[src/rtl/riscv_pkg.sv]
// Shared encodings for the RISC-V core: result-source select, ALU codes,
// register-address width and the EX-stage control bundle with its bubble value.
package riscv_pkg;

  localparam int REG_AW = 5;

  localparam logic [1:0] RESULT_SRC_ALU  = 2'b00;
  localparam logic [1:0] RESULT_SRC_LOAD = 2'b01;
  localparam logic [1:0] RESULT_SRC_PC4  = 2'b10;

  localparam logic [2:0] ALU_ADD = 3'b000;
  localparam logic [2:0] ALU_SUB = 3'b001;
  localparam logic [2:0] ALU_AND = 3'b010;
  localparam logic [2:0] ALU_OR  = 3'b011;
  localparam logic [2:0] ALU_XOR = 3'b100;
  localparam logic [2:0] ALU_SLT = 3'b101;
  localparam logic [2:0] ALU_SHL = 3'b110;
  localparam logic [2:0] ALU_SHR = 3'b111;

  typedef struct packed {
    logic       valid;
    logic       reg_write;
    logic       mem_write;
    logic [1:0] result_src;
    logic [2:0] alu_ctrl;
    logic       op7b5;
    logic       alu_src;
  } ex_ctrl_t;

  localparam ex_ctrl_t BUBBLE_CTRL = '{
    valid:      1'b0,
    reg_write:  1'b0,
    mem_write:  1'b0,
    result_src: RESULT_SRC_ALU,
    alu_ctrl:   ALU_ADD,
    op7b5:      1'b0,
    alu_src:    1'b0
  };

endpackage

[src/rtl/id_ex_stage_fwd_sel.sv]
// Priority forward mux for one EX source operand: MEM beats WB, x0 never forwards.
module fwd_sel #(
  parameter int WIDTH  = 32,
  parameter int REG_AW = 5
) (
  input  logic [REG_AW-1:0] src,
  input  logic [WIDTH-1:0]  reg_val,
  input  logic [REG_AW-1:0] m_rd,
  input  logic              m_reg_write,
  input  logic [WIDTH-1:0]  m_val,
  input  logic [REG_AW-1:0] w_rd,
  input  logic              w_reg_write,
  input  logic [WIDTH-1:0]  w_val,
  output logic [WIDTH-1:0]  val
);

  logic m_hit;
  logic w_hit;

  assign m_hit = m_reg_write && (m_rd != {REG_AW{1'b0}}) && (m_rd == src);
  assign w_hit = w_reg_write && (w_rd != {REG_AW{1'b0}}) && (w_rd == src);

  always_comb begin
    val = reg_val;
    if (m_hit) begin
      val = m_val;
    end else if (w_hit) begin
      val = w_val;
    end else begin
      val = reg_val;
    end
  end

endmodule

[src/rtl/id_ex_stage.sv]
// ID/EX pipeline register with hazard stall and operand forwarding.
// Define ID_EX_FWD_EN to build the forwarding muxes; otherwise any RAW match stalls.
module id_ex_stage #(
  parameter int WIDTH  = 32,
  parameter int REG_AW = riscv_pkg::REG_AW
) (
  input  logic              clk,
  input  logic              reset,
  input  logic              d_valid,
  input  logic [REG_AW-1:0] d_rs1,
  input  logic [REG_AW-1:0] d_rs2,
  input  logic [REG_AW-1:0] d_rd,
  input  logic [WIDTH-1:0]  d_rd1,
  input  logic [WIDTH-1:0]  d_rd2,
  input  logic [WIDTH-1:0]  d_imm,
  input  logic [WIDTH-1:0]  d_pc,
  input  logic [2:0]        d_alu_ctrl,
  input  logic              d_op7b5,
  input  logic              d_alu_src,
  input  logic              d_reg_write,
  input  logic              d_mem_write,
  input  logic [1:0]        d_result_src,
  input  logic              flush_e,
  input  logic [REG_AW-1:0] m_rd,
  input  logic              m_reg_write,
  input  logic [WIDTH-1:0]  m_alu_result,
  input  logic [REG_AW-1:0] w_rd,
  input  logic              w_reg_write,
  input  logic [WIDTH-1:0]  w_result,
  output logic              stall_d,
  output logic              e_valid,
  output logic [WIDTH-1:0]  e_a,
  output logic [WIDTH-1:0]  e_b,
  output logic [2:0]        e_alu_ctrl,
  output logic              e_op7b5,
  output logic [WIDTH-1:0]  e_write_data,
  output logic [REG_AW-1:0] e_rd,
  output logic              e_reg_write,
  output logic              e_mem_write,
  output logic [1:0]        e_result_src,
  output logic [WIDTH-1:0]  e_pc
);

  import riscv_pkg::*;

  ex_ctrl_t          ctrl;
  ex_ctrl_t          d_ctrl;
  logic [REG_AW-1:0] ex_rs1;
  logic [REG_AW-1:0] ex_rs2;
  logic [WIDTH-1:0]  ex_rd1;
  logic [WIDTH-1:0]  ex_rd2;
  logic [WIDTH-1:0]  ex_imm;
  logic [WIDTH-1:0]  src_a;
  logic [WIDTH-1:0]  src_b;
  logic              ex_match;

  assign d_ctrl = '{
    valid:      d_valid,
    reg_write:  d_reg_write,
    mem_write:  d_mem_write,
    result_src: d_result_src,
    alu_ctrl:   d_alu_ctrl,
    op7b5:      d_op7b5,
    alu_src:    d_alu_src
  };

  assign ex_match = ctrl.valid && ctrl.reg_write && (e_rd != {REG_AW{1'b0}}) &&
                    ((e_rd == d_rs1) || (e_rd == d_rs2));

`ifdef ID_EX_FWD_EN
  // With forwarding only a load in EX cannot be bypassed in time.
  assign stall_d = d_valid && ex_match && (ctrl.result_src == RESULT_SRC_LOAD);

  fwd_sel #(.WIDTH(WIDTH), .REG_AW(REG_AW)) u_fwd_a (
    .src(ex_rs1), .reg_val(ex_rd1),
    .m_rd(m_rd), .m_reg_write(m_reg_write), .m_val(m_alu_result),
    .w_rd(w_rd), .w_reg_write(w_reg_write), .w_val(w_result),
    .val(src_a)
  );

  fwd_sel #(.WIDTH(WIDTH), .REG_AW(REG_AW)) u_fwd_b (
    .src(ex_rs2), .reg_val(ex_rd2),
    .m_rd(m_rd), .m_reg_write(m_reg_write), .m_val(m_alu_result),
    .w_rd(w_rd), .w_reg_write(w_reg_write), .w_val(w_result),
    .val(src_b)
  );
`else
  logic m_match;
  logic unused_fwd;

  // Without bypass paths, hold decode until the producer has left MEM.
  assign m_match = m_reg_write && (m_rd != {REG_AW{1'b0}}) &&
                   ((m_rd == d_rs1) || (m_rd == d_rs2));
  assign stall_d = d_valid && (ex_match || m_match);

  assign src_a      = ex_rd1;
  assign src_b      = ex_rd2;
  assign unused_fwd = ^{ex_rs1, ex_rs2, m_alu_result, w_rd, w_reg_write, w_result};
`endif

  // EX pipeline register: bubble on flush or stall, otherwise capture decode.
  always_ff @(posedge clk or posedge reset) begin
    if (reset) begin
      ctrl   <= BUBBLE_CTRL;
      ex_rs1 <= {REG_AW{1'b0}};
      ex_rs2 <= {REG_AW{1'b0}};
      e_rd   <= {REG_AW{1'b0}};
      ex_rd1 <= {WIDTH{1'b0}};
      ex_rd2 <= {WIDTH{1'b0}};
      ex_imm <= {WIDTH{1'b0}};
      e_pc   <= {WIDTH{1'b0}};
    end else if (flush_e || stall_d) begin
      ctrl   <= BUBBLE_CTRL;
      ex_rs1 <= {REG_AW{1'b0}};
      ex_rs2 <= {REG_AW{1'b0}};
      e_rd   <= {REG_AW{1'b0}};
      ex_rd1 <= {WIDTH{1'b0}};
      ex_rd2 <= {WIDTH{1'b0}};
      ex_imm <= {WIDTH{1'b0}};
      e_pc   <= {WIDTH{1'b0}};
    end else begin
      ctrl   <= d_ctrl;
      ex_rs1 <= d_rs1;
      ex_rs2 <= d_rs2;
      e_rd   <= d_rd;
      ex_rd1 <= d_rd1;
      ex_rd2 <= d_rd2;
      ex_imm <= d_imm;
      e_pc   <= d_pc;
    end
  end

  assign e_valid      = ctrl.valid;
  assign e_reg_write  = ctrl.reg_write;
  assign e_mem_write  = ctrl.mem_write;
  assign e_result_src = ctrl.result_src;
  assign e_alu_ctrl   = ctrl.alu_ctrl;
  assign e_op7b5      = ctrl.op7b5;
  assign e_a          = src_a;
  assign e_b          = ctrl.alu_src ? ex_imm : src_b;
  assign e_write_data = src_b;

endmodule

[config.mk]
export PLATFORM = ihp-sg13g2
export DESIGN_NAME = id_ex_stage
export DESIGN_NICKNAME = d
export VERILOG_FILES = /design/src/rtl/riscv_pkg.sv /design/src/rtl/id_ex_stage_fwd_sel.sv /design/src/rtl/id_ex_stage.sv
export SDC_FILE = /design/constraint.sdc
export NUM_CORES = 1
export LEC_CHECK = 0
export ABC_AREA = 1
export ABC_CLOCK_PERIOD_IN_PS = 9600
export BUFFER_PORTS_ARGS = -buffer_cell sg13g2_buf_2
export CAP_MARGIN = 20
export CORE_MARGIN = 25
export CORE_UTILIZATION = 48
export DETAILED_ROUTE_END_ITERATION = 10
export PLACE_DENSITY = 0.92
export SETUP_SLACK_MARGIN = 0.15
export SLEW_MARGIN = 20
export SYNTH_ARGS = -nofsm -noshare
export SYNTH_HDL_FRONTEND = slang
export SYNTH_SLANG_ARGS = --single-unit
[constraint.sdc]
create_clock -name clk -period 9.6 [get_ports clk]
set_clock_uncertainty 0.1 [all_clocks]
set_input_delay 0.96 -clock clk [delete_from_list [all_inputs] [get_ports clk]]
set_output_delay 0.96 -clock clk [all_outputs]
set_load 0.005 [all_outputs]
==> qor.yml <==
seqCellArea_um2: 7010
fin_nets: 1008
synth_top_area_share_pct: 70.5
reg2reg_to: "e_alu_ctrl[2]$_DFF_PP0_"
die_y_um: 194
hold_violations: 0
clkSinkCount: 143
die_x_um: 194
crit_required_ns: 8.54
cts_root_buf: "buf_8"
synth_area_um2: 9940
grtUsageTotal_pct: 9.22
clk_latency_ns: 0.36
multiInputGateArea_um2: 2400
port_buffers: 304
maxSlewHeadroom_pct: 89.2
worstMarginPinSlew_ns: 0.270
cp-startpoint: "ctrl[0]$_DFF_PP0_"
fillers: 824
slew_viol_final: 0
min_period_ns: 2.78
worstPathArrival_ns: 1.72
wl_per_cell_um: 33.7
fin_crit_sh_pct: 28.9
vias_per_cell: 5.25
crit_fanout: 8
synth_area_leaders: "dfrbpq_1 (70%), nor2b_1 (13%), mux2_1 (5.8%)"
ys_types: 15
critical_path_class: "flop to primary output"
holdBufCountCts: 0
endpoint: "e_b[0]"
drv_fanout: 1
post_cts.repair.setup_buffers: 0
leakage_nw: 505
overflow: 0
num_vias: 4143
finalWirelength_um: 26600
vdd_drop_max_v: 0.00110
endpoint_kind: "primary output"
yosysSeqAreaShare_pct: 70.5
synth_area_per_cell_um2: 25.0
cts.clk_slew.worst_paths_ns: 0.02
dpl.hpwl_um: 21700
rows: 37
r2r-start: "e_rd[1]$_DFF_PP0_"
yosys.area.top_type: "dfrbpq_1"
drive_above_1_share_pct: 45.0
pin_count: 375
layout-area-overhead-vs-synth_pct: 42.1
hp-class: "flop to flop"
drcViolationCount: 0
finalSetupTns_ns: 0
first_pass_iters: 4
yosysWarnings: 1
rsz0062_at_grt: "no"
initial_utilization_pct: 49.7
cts_resized: 0
gp_congestion: 0.602
syn_inst: 397
maxCapViolations: 0
violations: "max-fanout violations"
antenna_found_initial: 0
drtAntennaViolNets: 0
ff2ff_setup_slack_ns: 7.57
nWellTaps: 0
grt_pass1_wl_um: 37000
r2r_cells: 15
powerDensity_nw_per_um2: 118
drt_iter0_drc: 242
grt_max_degree: 17
dieArea_um2: 37600
setup_viol: 0
ys_seq_elements: 143
grt_pass1_vias: 4293
syn-num-nets: 629
status: "finished, violations left"
finalPower_mw: 1.66
core-area_um2: 20000
cts_buffers: 49
clockBufferDepth: 3
startpoint_type: "flop"
n_antenna_cell: 0
h-tree-depth: 5
cts_tree: "done"
fmax_mhz: 360
-- layer usage --
| metal | wire, um | GRT usage (%) | vias up |
|---|---|---|---|
| Metal1 | - | - | 2131 |
| Metal2 | 15600 | 25.4 | 1948 |
| Metal3 | 10700 | 12.8 | 62 |
| Metal4 | 356 | 0.0960 | 2 |
| Metal5 | 12 | 0 | - |
-- worst min-delay path by stage --
stage / start / endpoint / depth (start not counted)
3_5_place_dp: e_valid$_DFF_PP0_ / e_valid$_DFF_PP0_ / 7
4_1_cts: e_valid$_DFF_PP0_ / e_valid$_DFF_PP0_ / 7
6_report: e_valid$_DFF_PP0_ / e_valid$_DFF_PP0_ / 7
5_1_grt: d_imm[14] / ex_imm[14]$_DFF_PP0_ / 2
2_1_floorplan: e_valid$_DFF_PP0_ / e_pc[31]$_DFF_PP0_ / 9
3_3_place_gp: e_valid$_DFF_PP0_ / e_pc[9]$_DFF_PP0_ / 7
-- state kept, by name (all words and copies together) (netlist names) --
| register | flops |
|---|---|
| e_result_src | 2 |
| ex_imm | 32 |
| e_reg_write | 1 |
| e_alu_ctrl | 3 |
| e_pc | 32 |
| e_a | 32 |
| e_op7b5 | 1 |
| e_mem_write | 1 |
| ctrl | 1 |
| e_rd | 5 |
| e_write_data | 32 |
| e_valid | 1 |
-- metrics by stage --
step	util (%)	hold slack [ns]	area, um2	instances	worst slack, ns
2_1_floorplan	-	0.565	9940	397	5.89
3_3_place_gp	62.7	0.520	12500	725	6.84
3_5_place_dp	62.7	0.533	12500	725	6.76
4_1_cts	70.6	0.538	14100	789	6.82
5_1_grt	70.6	0.594	14100	789	6.75
6_report	70.6	0.519	14100	789	6.82
-- report_power, final --
group	total [mW]	switching (mW)	internal (mW)
registers	0.846	0.00761	0.838
logic	0.106	0.0463	0.0598
clock network	0.710	0.212	0.498
total	1.66	0.266	1.40
-- cells in the mapped netlist --
| cell type | n |
|---|---|
| dfrbpq_1 | 143 |
| nor2b_1 | 143 |
| nor3_1 | 2 |
| buf_8 | 1 |
| buf_1 | 9 |
| mux2_1 | 32 |
| nor2_1 | 8 |
| buf_2 | 7 |
| xnor2_1 | 14 |
| xor2_1 | 6 |
| inv_1 | 4 |
| buf_16 | 8 |
| nand2_2 | 2 |
| nand2_1 | 16 |
| a21oi_1 | 2 |
-- kinds of logic after synthesis --
kind of cell,after synthesis,synth area share (%)
buf+inv,29,5.40
simple gates,171,15.2
flops,143,70.5
xor+xnor,20,2.92
mux,32,5.84
compound gates,2,0.182
-- critical path, stage by stage, from the launching register on --
cell      delay, ns
dfrbpq_1       0.21
buf_1          0.22
buf_1          0.20
buf_1          0.18
buf_1          0.24
mux2_1         0.22
buf_2          0.08
-- layout make-up --
| type | instances | share of cell area [%] |
|---|---|---|
| clock inverters | 15 | 0.578 |
| clock buffers | 49 | 10.6 |
| multi-input cells | 225 | 17.0 |
| inverters | 4 | 0.154 |
| repair buffers | 353 | 22.0 |
| flip-flops and latches | 143 | 49.6 |
-- cells in the final DEF, fill, tap and decap left out, drive strengths merged --
cell,n
nand2,18
nor3,2
inv,19
nor2b,143
nor2,8
xnor2,14
mux2,32
dfrbpq,143
buf,402
a21oi,2
xor2,6
Note: power is estimated with default switching activity, not from simulation.
